==> config.mk <==
export PLATFORM = asap7
export DESIGN_NAME = mux_8_rr_arbiter
export DESIGN_NICKNAME = d
export VERILOG_FILES = /design/src/rtl/mux_8_rr_arbiter_pkg.sv /design/src/rtl/mux_8_rr_arbiter_rr_priority_enc_8.sv /design/src/rtl/mux_8_rr_arbiter.sv
export SDC_FILE = /design/constraint.sdc
export NUM_CORES = 1
export LEC_CHECK = 0
export BUFFER_PORTS_ARGS = -buffer_cell BUFx3_ASAP7_75t_R
export CORE_MARGIN = 1
export CORE_UTILIZATION = 45
export CORNER = TC
export CTS_CLUSTER_DIAMETER = 8
export DETAILED_ROUTE_END_ITERATION = 16
export GPL_ROUTABILITY_DRIVEN = 1
export GPL_TIMING_DRIVEN = 0
export HOLD_SLACK_MARGIN = 2.0
export MAX_ROUTING_LAYER = M5
export PLACE_DENSITY = 0.68
export SLEW_MARGIN = 20
export SYNTH_ARGS = -nofsm -noshare
export SYNTH_HDL_FRONTEND = slang
export SYNTH_SLANG_ARGS = --single-unit
==> constraint.sdc <==
# times in ps, capacitances in fF
create_clock -name i_clk -period 1130 [get_ports i_clk]
set_clock_uncertainty 20 [all_clocks]
set_input_delay 113 -clock i_clk [delete_from_list [all_inputs] [get_ports i_clk]]
set_output_delay 113 -clock i_clk [all_outputs]
set_load 3 [all_outputs]
==> src/rtl/mux_8_rr_arbiter_pkg.sv <==
// Shared constants, state encoding and helpers for the 8-way round-robin packet arbiter.
package mux_8_rr_arbiter_pkg;

  localparam int NUM_REQ   = 8;
  localparam int SEL_WIDTH = 3;

  typedef enum logic {
    ST_IDLE  = 1'b0,
    ST_GRANT = 1'b1
  } state_t;

  function automatic logic [NUM_REQ-1:0] sel_to_onehot(input logic [SEL_WIDTH-1:0] sel);
    sel_to_onehot = {{(NUM_REQ-1){1'b0}}, 1'b1} << sel;
  endfunction

endpackage

==> src/rtl/mux_8_rr_arbiter_rr_priority_enc_8.sv <==
// Rotating priority encoder: first set request bit at or above ptr, wrapping modulo 8.
module rr_priority_enc_8
  import mux_8_rr_arbiter_pkg::*;
(
  input  logic [NUM_REQ-1:0]   req,
  input  logic [SEL_WIDTH-1:0] ptr,
  output logic                 found,
  output logic [SEL_WIDTH-1:0] idx
);

  logic [SEL_WIDTH-1:0] cand;

  // Scan from ptr upward; the 3-bit add wraps naturally past requester 7.
  always_comb begin
    found = 1'b0;
    idx   = {SEL_WIDTH{1'b0}};
    cand  = {SEL_WIDTH{1'b0}};
    for (int k = 0; k < NUM_REQ; k++) begin
      cand = ptr + SEL_WIDTH'(k);
      if (!found && req[cand]) begin
        found = 1'b1;
        idx   = cand;
      end else begin
        found = found;
      end
    end
  end

endmodule

==> src/rtl/mux_8_rr_arbiter.sv <==
// Round-robin packet arbiter driving the select of an external 8:1 TX datapath mux.
// Grants are held for a whole packet, optionally cut short after MAX_BURST beats.
module mux_8_rr_arbiter
  import mux_8_rr_arbiter_pkg::*;
#(
  parameter int MAX_BURST = 0,
  parameter int CNT_WIDTH = 8
) (
  input  logic                 i_clk,
  input  logic                 i_arst,
  input  logic [NUM_REQ-1:0]   i_req,
  input  logic [NUM_REQ-1:0]   i_last,
  output logic [NUM_REQ-1:0]   o_ack,
  output logic [SEL_WIDTH-1:0] o_sel,
  output logic [NUM_REQ-1:0]   o_grant,
  output logic                 o_valid,
  output logic                 o_last,
  input  logic                 i_ready,
  output logic                 o_busy
);

  localparam logic                 FORCE_EN = (MAX_BURST != 0);
  localparam logic [CNT_WIDTH-1:0] FORCE_AT = (MAX_BURST == 0) ? {CNT_WIDTH{1'b0}}
                                                               : CNT_WIDTH'(MAX_BURST - 1);

  state_t               state;
  logic [SEL_WIDTH-1:0] ptr;
  logic [CNT_WIDTH-1:0] beat_cnt;
  logic                 found;
  logic [SEL_WIDTH-1:0] win_idx;
  logic                 force_rel;
  logic                 beat;

  rr_priority_enc_8 u_prio (
    .req   (i_req),
    .ptr   (ptr),
    .found (found),
    .idx   (win_idx)
  );

  assign force_rel = FORCE_EN && (beat_cnt == FORCE_AT);
  assign o_busy    = (state == ST_GRANT);
  assign beat      = o_valid & i_ready;

  // Downstream handshake is a pure mux of the granted source's lines.
  always_comb begin
    o_valid = 1'b0;
    o_last  = 1'b0;
    o_ack   = {NUM_REQ{1'b0}};
    if (state == ST_GRANT) begin
      o_valid = i_req[o_sel];
      o_last  = i_last[o_sel] | force_rel;
      o_ack   = sel_to_onehot(o_sel) & {NUM_REQ{i_ready}};
    end else begin
      o_valid = 1'b0;
      o_last  = 1'b0;
      o_ack   = {NUM_REQ{1'b0}};
    end
  end

  // Arbitration FSM; o_sel deliberately keeps its value through IDLE.
  always_ff @(posedge i_clk or posedge i_arst) begin
    if (i_arst) begin
      state    <= ST_IDLE;
      o_sel    <= {SEL_WIDTH{1'b0}};
      o_grant  <= {NUM_REQ{1'b0}};
      ptr      <= {SEL_WIDTH{1'b0}};
      beat_cnt <= {CNT_WIDTH{1'b0}};
    end else begin
      case (state)
        ST_IDLE: begin
          if (found) begin
            state    <= ST_GRANT;
            o_sel    <= win_idx;
            o_grant  <= sel_to_onehot(win_idx);
            beat_cnt <= {CNT_WIDTH{1'b0}};
          end else begin
            state <= ST_IDLE;
          end
        end
        ST_GRANT: begin
          if (beat && o_last) begin
            state    <= ST_IDLE;
            ptr      <= o_sel + SEL_WIDTH'(1);
            beat_cnt <= {CNT_WIDTH{1'b0}};
            o_grant  <= {NUM_REQ{1'b0}};
          end else if (beat) begin
            beat_cnt <= beat_cnt + CNT_WIDTH'(1);
          end else begin
            beat_cnt <= beat_cnt;
          end
        end
        default: begin
          state    <= ST_IDLE;
          o_grant  <= {NUM_REQ{1'b0}};
          beat_cnt <= {CNT_WIDTH{1'b0}};
        end
      endcase
    end
  end

endmodule
After elaboration in Yosys (flattened, before gate mapping). Cells that the tools add are included. Widths: inputs -> output; s select.

Word-level logic and storage cells: 91. Register bits after elaboration: 15. Output and inout bits: 22. Input bits: 19.

Bitwise gates (word level): 3. Magnitude comparators: 9. Equal/unequal tests: 2. Shifts and indexed selects: 2. Reductions and logical operators: 18. Add/sub/neg operators: 8. Muxes and demuxes: 45.

Operator list (count): $lt 3x4->1 const B (9); $bmux 1 s3 (10); $mux 3 (8); $mux 8 (3); $mux 1 (22); $pmux 8 s2 (1); $shl 1x3->8 const A (2); $add 3x3->3 const B (4); $and 8x8->8 (1); $logic_and 1x1->1 (8); $logic_not 1->1 (7); $add 3x1->3 const B (2); $add 3x2->3 const B (2); $reduce_and 2->1 (3); $ne 2x1->1 const B (1); $ne 2x2->1 const B (1); $pmux 1 s2 (1); $and 1x1->1 (1); $not 1->1 (1).

Depth between registers and ports, before layout. Gate-level depths: netlist (run 1).

Depth after elaboration: 27. Depth in mapped cells: 11. Mapped depth without buffers: 8.

Modules after synthesis. Synthesis (run 1) repeated with hierarchy kept, for this count alone.

Cell total of the unflattened synthesis: 244. Area, all modules: 27.804 um^2.

Modules (own cells, without submodules): mux_8_rr_arbiter (sequential area each 5.686 um^2, cells an instance 108, area an instance 14.288 um^2, times used 1); rr_priority_enc_8 (sequential area each 0.000 um^2, cells an instance 136, area an instance 13.516 um^2, times used 1).

Worst setup path before layout (run 1). OpenSTA, ideal clock, no wires.

Path type: input to register. Start point: input i_req[7]. End point: register o_grant[0]. Required time: 1088.1 ps. Stages: 9. Slack: 731.5 ps. Path buffers: 1. Setup time: 21.9 ps. Data arrival time: 356.6 ps. Cells stage by stage: NAND2x1 OA211x2 OR3x1 AND4x2 AND4x1 AO21x1 BUFx6f AND2x4 AO32x1.

Cells in the longest elaborated chain, start to end: 27. Elaborated cells on any way between the ends: 57. Classes of those cells: eq/ne: 2; shift: 1; mux: 37; bitwise: 1; reduce/logical: 16.

RTL lines: start, declared (RTL line mux_8_rr_arbiter.sv:11) `input logic [NUM_REQ-1:0] i_req,`; $bmux 1 s3 (RTL line mux_8_rr_arbiter_rr_priority_enc_8.sv:20) `if (!found && req[cand]) begin`; $mux 1 (not written as such) (RTL line mux_8_rr_arbiter_rr_priority_enc_8.sv:20); $mux 1 (RTL line mux_8_rr_arbiter_rr_priority_enc_8.sv:20); $logic_not 1->1 (RTL line mux_8_rr_arbiter_rr_priority_enc_8.sv:20); $logic_and 1x1->1 (RTL line mux_8_rr_arbiter_rr_priority_enc_8.sv:20); $mux 1 (RTL line mux_8_rr_arbiter_rr_priority_enc_8.sv:20); $logic_not 1->1 (RTL line mux_8_rr_arbiter_rr_priority_enc_8.sv:20); $logic_and 1x1->1 (RTL line mux_8_rr_arbiter_rr_priority_enc_8.sv:20); (+11 left out); $logic_and 1x1->1 (RTL line mux_8_rr_arbiter_rr_priority_enc_8.sv:20); $mux 1 (RTL line mux_8_rr_arbiter_rr_priority_enc_8.sv:20); $logic_not 1->1 (RTL line mux_8_rr_arbiter_rr_priority_enc_8.sv:20); $logic_and 1x1->1 (RTL line mux_8_rr_arbiter_rr_priority_enc_8.sv:20); $mux 3 (RTL line mux_8_rr_arbiter_rr_priority_enc_8.sv:20); $shl 1x3->8 (RTL line mux_8_rr_arbiter_pkg.sv:13) `sel_to_onehot = {{(NUM_REQ-1){1'b0}}, 1'b1} << sel;`; $mux 8 (RTL line mux_8_rr_arbiter.sv:72) `if (found) begin`; $pmux 8 s2 (RTL line mux_8_rr_arbiter.sv:70) `case (state)`; end signal, assigned (RTL line mux_8_rr_arbiter.sv:66) `o_grant <= {NUM_REQ{1'b0}};`; end signal, assigned (RTL line mux_8_rr_arbiter.sv:75) `o_grant <= sel_to_onehot(win_idx);`; end signal, assigned (RTL line mux_8_rr_arbiter.sv:86) `o_grant <= {NUM_REQ{1'b0}};`; end, declared (RTL line mux_8_rr_arbiter.sv:15) `output logic [NUM_REQ-1:0] o_grant,`.

Several ways; a longest one is shown, not always the timed one. The select of a mux whose other input is x is not followed. A chain may end at the register's enable or synchronous reset.

Worst setup path in the final report (run 1).
Start point: register o_sel[1]. End point: output o_valid.

Cells in the longest elaborated chain, start to end: 3.

RTL lines: start, declared (RTL line mux_8_rr_arbiter.sv:14) `output logic [SEL_WIDTH-1:0] o_sel,`; start signal, assigned (RTL line mux_8_rr_arbiter.sv:65) `o_sel <= {SEL_WIDTH{1'b0}};`; start signal, assigned (RTL line mux_8_rr_arbiter.sv:74) `o_sel <= win_idx;`; $bmux 1 s3 (RTL line mux_8_rr_arbiter.sv:51) `o_valid = i_req[o_sel];`; $mux 1 (not written as such) (RTL line mux_8_rr_arbiter.sv:51); $mux 1 (RTL line mux_8_rr_arbiter.sv:50) `if (state == ST_GRANT) begin`; end, declared (RTL line mux_8_rr_arbiter.sv:16) `output logic o_valid,`.

No other way between the ends. The select of a mux whose other input is x is not followed.

==> results of run 1 <==
## registers in the layout, summed over array words and instances (netlist names)
signal	flops
o_sel	3
ptr	3
o_busy	1
o_grant	8
## path summary, 6_finish.rpt
kind,start,endpoint,depth (start not counted)
min in group asynchronous,i_arst,o_sel[2],2
min,o_grant[7],o_grant[7],2
max,o_sel[1],o_valid,8
max reg2reg,ptr[0],o_grant[5],8
min reg2reg,o_grant[7],o_grant[7],2
max in group asynchronous,i_arst,o_sel[1],2
## report_power, final
group / internal, uW / total [uW] / switching (uW)
sequential: 21.5 / 25.9 / 4.41
clock: 6.42 / 11.6 / 5.17
combinational: 104 / 220 / 116
## through the flow
stage	util	hold WS (ps)	instance area (um2)	power, uW
after floorplan	-	45.1	27.2	214
after global placement	0.561	48.1	32.3	246
after detailed placement	0.561	48.5	32.3	246
after CTS	0.568	47.2	32.7	258
after global routing	0.568	49.3	32.7	268
final	0.568	47.2	32.7	258
## cells by family after synthesis
| family | count (synthesis) | share of synthesized area |
|---|---|---|
| AOI/OAI and AO/OA | 79 | 0.352 |
| xor gates and xnor gates | 8 | 0.0494 |
| buffers and inverters | 46 | 0.105 |
| DFF | 15 | 0.214 |
| other | 1 | 0.00165 |
| and+or+nand+nor | 74 | 0.277 |
## worst max-delay path, stage by stage (launching register included)
cell	delay, ps
DFFASRHQNx1	62
BUFx2	33
BUFx2	37
NOR2x1	30
AOI22x1	16
AND3x1	19
OR3x1	31
INVx1	11
BUFx3	21
## area by class of cell
type	count	area [um2]	share of cell area
clock buffers	4	0.423	0.0129
inverters	34	1.52	0.0463
plain buffers	12	1.28	0.0392
tie cells	15	0.656	0.0201
repair buffers	40	3.50	0.107
multi-input cells	161	18.0	0.551
well taps	56	1.63	0.0499
flip-flops and latches	15	5.69	0.174
## synthesized netlist by cell type, types with 3 or more instances
cell / count
AOI21x1: 3
NAND2x1: 13
AOI211x1: 3
AO21x1: 11
NOR3x1: 3
AND2x2: 10
OR3x1: 19
OR2x2: 6
BUFx2: 6
XNOR2x2: 4
OA21x2: 14
OA211x2: 21
INVx1: 32
AO32x1: 12
DFFASRHQNx1: 15
OAI21x1: 7
AND3x1: 10
NAND2x2: 4
## metal layers
| metal | routed length (um) | global-route usage | part of all wire |
|---|---|---|---|
| M6 | 0 | - | 0 |
| M4 | 41 | 0.0234 | 0.071 |
| M2 | 239 | 0.187 | 0.41 |
| M7 | 0 | - | 0 |
| M5 | 16 | 0.0146 | 0.028 |
| M3 | 284 | 0.167 | 0.49 |
==> reports/results.tsv, run 1 <==
stage	metric	value	unit
timing	setup ws final	692	ps
worst_setup_path	kind of critical path	reg -> out	
place	DP Worst Slack	688	ps
cts	root buf cell	BUFx2	
cts	CTS Hold Bufs	0	
floorplanning	CORE AREA	57.6	um2
finish	Finished Layout Cells	337	
synthesis	post-synth top area cell	DFFASRHQNx1	
cts	clk sink count	15	
timing	relative slew slack	0.606	
detailed_routing	routed len/inst	1.72	um
timing	endpoints failing setup	0	
synthesis	Synth Cell Area	26.6	um2
finish	P&R area growth vs syn	23.2	%
detailed_routing	Routed Antenna Nets	0	
finish	# diodes	0	
synthesis	top-area cell type share of the netlist area	0.214	
grt	total congestion overflow	0	
synthesis	post-synth cell types	37	
cts	Max Root-Sink Buffers	2	
floorplanning	Die X	9.68	um
place	Cell Count Post-Placement	333	
floorplanning	Initial Util	0.461	
run_status	outcome	complete, no violations	
worst_setup_path	WP data required	997	ps
grt	GR Util All Layers	0.106	
synthesis	Primary FF master, synth	DFFASRHQNx1	
timing	Hold Vio Cnt, Final	0	
detailed_routing	DRC violations left	0	
detailed_routing	Post-Route WL	581	um
timing	Final Critical Period	438	ps
floorplanning	row count	28	
grt	largest net degree at the start of global routing	16	
detailed_routing	DR iter-0 viols	43	
place	Port Buffer Count	40	
timing	Final Slew Violations	0	
place	RePlAce Congestion	0.603	
synthesis	asr flop ratio synth	1.00	
detailed_routing	First-pass DRT Iterations	2	
cts	H-tree Lvls	1	
floorplanning	die area	93.7	um2
worst_setup_path	critical path endpoint category	output pin	
synthesis	Mean Syn Cell Area	0.119	um2
power	Cell Pwr Density	7880	nW/um2
cts	Num CTS Buffers	3	
floorplanning	Die Y	9.68	um
synthesis	Yosys reg bits	15	
worst_setup_path	CP Launch Type	flop	
timing	final setup TNS	0	ps
worst_setup_path	Max Fanout on Critical Path	10	
timing	actual slew at the worst max-slew pin	126	ps
finish	filler cell count	339	
worst_hold_path	HP Class	reg -> reg	
finish	most frequent cells in the layout	42 x BUFx3, 32 x INVx1, 21 x OA211x2	
worst_setup_path	Worst Path Arrival	305	ps
timing	fmax	2280	MHz
power	Worst VDD drop	0.00135	V
cts	CTS tree	done	
cts	buffer count from post-CTS setup fixing	0	
worst_setup_path	r2r setup slk	698	ps
cts	Post-CTS Resized	0	
synthesis	Area contributors post-synth	DFFASRHQNx1 21%, OA211x2 9.2%, OR3x1 6.3%, OA21x2 5.4%, AO32x1 5.3%	
timing	post-route clock period utilization	0.388	
finish	most common cell after layout, fill and taps aside	BUFx3	
synthesis	Cells after Synth	223	
detailed_routing	via count	2262	
finish	nets	301	
floorplanning	Top Ports	41	
timing	RSZ-0062 raised after global routing	no	
synthesis	Yosys warning count	1	
finish	share of cells above drive strength 1	0.452	
place	Post-DP HPWL	489	um
cts	Clock transition at path regs	28	ps
synthesis	sequential area share after synthesis	0.214	
cts	worst skew pair latency	44	ps
job	MaxCap Viol Count	0	
grt	global-route wire length before repair	968	um
grt	vias in the first global route	2130	
power	leakage	0.0254	uW
detailed_routing	vias per inst	6.71	
(Power assumes the default switching activity.)
==> run 2, diff against run 1 <==
- clock period: 1130 -> 410 ps (I/O delays scaled with it)
==> run 2 against run 1 <==
- clock-buffer cell count is the same
- routed wire length up 2.9%
- register-to-register slack got worse by 690 ps
- cell count increased by 2.7%
- critical path type is now reg -> reg
- worst setup slack lost 690 ps
- cell area up 2.9%
- sequential power rose to 2.7 times the previous value
- global-route usage is essentially flat
- hold slack got worse by 30 ps
- sequential cell count did not move
- clock power grew to 2.8 times the previous value
- largest cell class unchanged
- largest power group unchanged
==> reports/results.tsv, run 2 (synthesis gave the netlist of run 1 again) <==
stage	metric	value	unit
detailed_routing	vias per inst	6.66	
timing	Final Slew Violations	0	
timing	Final Critical Period	405	ps
finish	max reg flops	8	
place	Post-DP HPWL	489	um
timing	endpoints failing setup	0	
power	leakage	0.0267	uW
worst_setup_path	Largest delay share family, worst path	compound AO/OA/AOI/OAI gates	
grt	global-route wire length before repair	970	um
finish	most common cell after layout, fill and taps aside	BUFx3	
worst_setup_path	Worst Path Arrival	413	ps
cts	clk sink count	15	
floorplanning	Initial Util	0.461	
worst_setup_path	cell mode on critical path	AO32x1	
worst_setup_path	WP data required	418	ps
timing	actual slew at the worst max-slew pin	125	ps
grt	largest net degree at the start of global routing	16	
floorplanning	Die X	9.68	um
timing	RSZ-0062 raised after global routing	yes	
worst_setup_path	WP buf/inv	3	
detailed_routing	routed wl M3	297	um
finish	nets	310	
cts	CTS tree	done	
worst_setup_path	Crit. path cell count	11	
job	MaxCap Viol Count	0	
place	RePlAce Congestion	0.603	
detailed_routing	DR iter-0 viols	44	
finish	biggest regs	o_grant x8, o_sel x3, ptr x3	
detailed_routing	length of routed wiring on M2	239	um
detailed_routing	via count	2303	
detailed_routing	M4 Routed Length	43	um
power	Cell Pwr Density	21800	nW/um2
worst_setup_path	slowest stage delay, CP	64	ps
timing	Hold Vio Cnt, Final	0	
detailed_routing	Post-Route WL	598	um
worst_setup_path	worst-path cell chain	BUFx6f > BUFx12f > NAND2x2 > OA211x2 > OR3x1 > AND4x2 > BUFx3 > AO31x2 > AO32x1 > AO211x2 > AO32x1	
worst_setup_path	CP Launch Type	flop	
detailed_routing	routed len/inst	1.73	um
finish	# diodes	0	
worst_setup_path	critical path endpoint category	flop	
floorplanning	row count	28	
timing	post-route clock period utilization	0.989	
cts	Num CTS Buffers	3	
detailed_routing	DRC violations left	0	
worst_setup_path	Max Fanout on Critical Path	7	
power	overall power	735	uW
detailed_routing	max layer used	M5	
cts	worst skew pair latency	44	ps
worst_setup_path	R2R depth	11	
finish	largest reg by FF count	o_grant	
cts	root buf cell	BUFx2	
worst_setup_path	Worst path slowest cell	DFFASRHQNx1	
run_status	outcome	complete, no violations	
grt	GR Util All Layers	0.106	
floorplanning	Die Y	9.68	um
place	Port Buffer Count	40	
floorplanning	Top Ports	41	
timing	fmax	2470	MHz
floorplanning	CORE AREA	57.6	um2
timing	relative slew slack	0.608	
detailed_routing	Routed Antenna Nets	0	
worst_hold_path	HP Class	in -> async	
cts	Clock transition at path regs	29	ps
grt	total congestion overflow	0	
detailed_routing	First-pass DRT Iterations	3	
finish	most frequent cells in the layout	46 x BUFx3, 32 x INVx1, 21 x OA211x2	
finish	P&R area growth vs syn	26.9	%
finish	share of cells above drive strength 1	0.472	
grt	vias in the first global route	2132	
floorplanning	die area	93.7	um2
finish	Util after Layout	0.585	
cts	Max Root-Sink Buffers	2	
worst_setup_path	kind of critical path	reg -> reg	
cts	H-tree Lvls	1	
power	Worst VDD drop	0.00392	V
run 2: cell types whose count changed in the layout (fill, tap and decap cells not counted):
| cell | before | now |
|---|---|---|
| BUFx3 | 42 | 46 |
| BUFx6f | 2 | 4 |
| AO21x1 | 11 | 10 |
| BUFx4f | 1 | 3 |
| BUFx2 | 9 | 10 |
| AO21x2 | 0 | 1 |
run 2: power by group:
| part | switching (uW) | internal (uW) | leakage, uW |
|---|---|---|---|
| clock | 14.6 | 17.7 | 0.000512 |
| sequential | 9.56 | 59.2 | 0.00249 |
| combinational | 328 | 306 | 0.0237 |
| total | 352 | 383 | 0.0267 |
run 2: layer usage:
metal | track usage | vias to the layer above
M1 | - | 912
M2 | 0.187 | 1248
M3 | 0.167 | 117
M4 | 0.0234 | 26
M5 | 0.0146 | 0
M6 | - | 0
M7 | - | -
run 2: area by class of cell:
cell class / instances / area (um2)
fill: 338 / 23.9
multi-input combinational: 161 / 18.0
sequential: 15 / 5.69
timing repair buffer: 49 / 4.36
tap: 56 / 1.63
inverter: 34 / 1.52
buffer: 12 / 1.37
tie: 15 / 0.656
clock buffer: 4 / 0.423
run 2: repair_timing:
action                                  4_1_cts  5_1_grt
resized for setup                             1        4
endpoints found under the hold margin        15        0
hold buffers                                  1        0
endpoints found under the setup margin        9        9
pin swaps                                     1       21
gates cloned                                  0        1
setup buffers                                 1        6
run 2: worst paths after layout:
path                            slack, ps    endpoint       start
worst max-delay path                    5  o_grant[6]      ptr[1]
worst min-delay path                   17  o_grant[3]      i_arst
worst max register to register          5  o_grant[6]      ptr[1]
worst min register to register         47  o_grant[3]  o_grant[3]
max in group asynchronous             327  o_grant[4]      i_arst
min in group i_clk                     38      ptr[1]     i_ready
run 2: through the flow:
stage	instances	instance area [um2]	setup TNS (ps)	setup WS, ps	hold WS [ps]
3_3_place_gp	333	32.3	-84.9	-16.5	48.1
2_1_floorplan	237	27.2	0	13.7	30.5
6_report	346	33.7	0	4.60	16.8
3_5_place_dp	333	32.3	-93.6	-18.5	48.5
4_1_cts	339	33.0	0	1.59	17.1
5_1_grt	346	33.7	-9.98	-2.36	18.3
run 2: tightest hold or removal path: stages:
cell	delay (ps)
BUFx2	15
BUFx3	16
INVx1	50
==> run 3, diff against run 2 <==
- CTS_BUF_LIST: not set -> BUFx4_ASAP7_75t_R
==> run 3 against run 2 <==
- via count up 0.17%
- highest routed layer unchanged
- sequential share of layout area up 0.081 points
- sequential cell count unchanged
- combinational power about the same
==> reports/results.tsv, run 3 (synthesis gave the netlist of run 1 again) <==
stage	metric	value	unit
worst_setup_path	worst-path cell chain	BUFx6f > BUFx12f > NAND2x2 > OA211x2 > OR3x1 > AND4x2 > BUFx3 > AO31x2 > AO32x1 > AO211x2 > AO32x1	
cts	worst skew pair latency	50	ps
power	Switching Fraction	0.483	
detailed_routing	Routed Antenna Nets	0	
floorplanning	Die X	9.68	um
finish	filler cell count	340	
timing	fmax	2470	MHz
power	sw power	352	uW
power	sequential power share	0.095	
worst_setup_path	slowest stage delay, CP	61	ps
cts	CTS tree	done	
worst_setup_path	cell mode on critical path	AO32x1	
finish	# diodes	0	
finish	Final Instance Area	33.5	um2
worst_setup_path	critical path endpoint category	flop	
power	Internal	377	uW
timing	relative slew slack	0.610	
detailed_routing	via count	2307	
cts	Max Root-Sink Buffers	2	
finish	most frequent cells in the layout	45 x BUFx3, 32 x INVx1, 21 x OA211x2	
timing	Final Critical Period	405	ps
cts	Clock transition at path regs	19	ps
place	RePlAce Congestion	0.603	
worst_setup_path	Max Fanout on Critical Path	7	
power	overall power	729	uW
power	leakage	0.0265	uW
floorplanning	die area	93.7	um2
worst_setup_path	Worst path slowest cell	DFFASRHQNx1	
place	DP Worst Slack	-18.5	ps
power	Worst VDD drop	0.00377	V
cts	root buf cell	BUFx4	
grt	vias in the first global route	2136	
timing	post-route clock period utilization	0.987	
finish	biggest regs	o_grant x8, o_sel x3, ptr x3	
power	combinational group share of total power	0.866	
worst_setup_path	kind of critical path	reg -> reg	
job	MaxCap Viol Count	0	
detailed_routing	vias per inst	6.69	
timing	worst hold margin	12.5	ps
cts	clk sink count	15	
finish	Util after Layout	0.582	
grt	GR Util All Layers	0.105	
floorplanning	row count	28	
place	DP Area	32.3	um2
timing	Hold Vio Cnt, Final	0	
floorplanning	CORE AREA	57.6	um2
grt	global-route wire length before repair	967	um
grt	largest net degree at the start of global routing	16	
detailed_routing	DR iter-0 viols	41	
power	Cell Pwr Density	21800	nW/um2
detailed_routing	routed len/inst	1.72	um
floorplanning	Top Ports	41	
worst_hold_path	HP Class	in -> async	
timing	endpoints failing setup	0	
finish	share of cells above drive strength 1	0.467	
timing	actual slew at the worst max-slew pin	125	ps
finish	nets	309	
cts	H-tree Lvls	1	
place	Post-DP HPWL	489	um
finish	most common cell after layout, fill and taps aside	BUFx3	
power	Clk pwr share	0.039	
floorplanning	Initial Util	0.461	
run_status	outcome	complete, no violations	
worst_setup_path	WP data required	423	ps
timing	setup ws final	5.46	ps
finish	P&R area growth vs syn	26.3	%
worst_setup_path	CP Launch Type	flop	
finish	max reg flops	8	
detailed_routing	DRC violations left	0	
detailed_routing	First-pass DRT Iterations	3	
worst_setup_path	Worst Path Arrival	418	ps
place	Port Buffer Count	40	
detailed_routing	Post-Route WL	595	um
finish	largest reg by FF count	o_grant	
grt	total congestion overflow	0	
cts	Num CTS Buffers	3	
timing	Final Slew Violations	0	
floorplanning	Die Y	9.68	um
-- run 3: cell count changes in the layout (fill, tap and decap cells not counted), sizes merged --
| cell | delta |
|---|---|
| INV | +1 |
| BUF | -2 |
-- run 3: final cells by class --
cell class                      instances  area, um2  area share
Tap cell                               56       1.63      0.0487
Buffer                                 12       1.37      0.0409
Multi-Input combinational cell        161       18.0       0.538
Clock inverter                          1     0.0583     0.00174
Tie cell                               15      0.656      0.0196
Sequential cell                        15       5.69       0.170
Timing Repair Buffer                   48       4.27       0.127
Inverter                               34       1.52      0.0452
Clock buffer                            3      0.306     0.00913
-- run 3: final timing paths --
check,startpoint,endpoint,slack (ps),cells past startpoint
max in group asynchronous,i_arst,o_grant[4],333,3
min,i_arst,o_grant[3],13,3
max reg2reg,ptr[1],o_grant[6],5,11
min reg2reg,o_grant[3],o_grant[3],48,2
max,ptr[1],o_grant[6],5,11
min in group i_clk,i_ready,ptr[1],35,5
-- run 3: power groups by stage --
stage,Combinational (uW),Sequential [uW],Clock [uW]
floorplan,519,70.3,0
global route,658,70.0,29.4
CTS,614,68.9,28.2
finish,632,69.0,28.4
global placement,604,72.6,0
detailed placement,607,72.3,0
-- run 3: metal layers --
layer	track usage	wire, um	share of wire
M6	-	0	0
M4	0.0234	44	0.074
M2	0.187	239	0.40
M3	0.167	295	0.50
M5	0.0132	16	0.027
M7	-	0	0
-- run 3: critical path, delay by kind of cell, from the launching register on --
kind                   cells  cell delay (ps)
AOI/OAI and AO/OA          5              148
buffers and inverters      3               71
DFF                        1               61
and+or+nand+nor            3               81
-- run 3: repair_timing --
| action | CTS | global route |
|---|---|---|
| pin swaps | 0 | 11 |
| endpoints found under the setup margin | 9 | 9 |
| setup buffers | 1 | 5 |
| gates cloned | 0 | 1 |
| hold buffers | 1 | 0 |
| resized for setup | 0 | 4 |
| hold endpoints to repair | 15 | 0 |
-- run 3: through the flow --
step	TNS (ps)	std cells
2_1_floorplan	0	237
3_3_place_gp	-84.9	333
3_5_place_dp	-93.6	333
4_1_cts	0	339
5_1_grt	-5.34	345
6_report	0	345
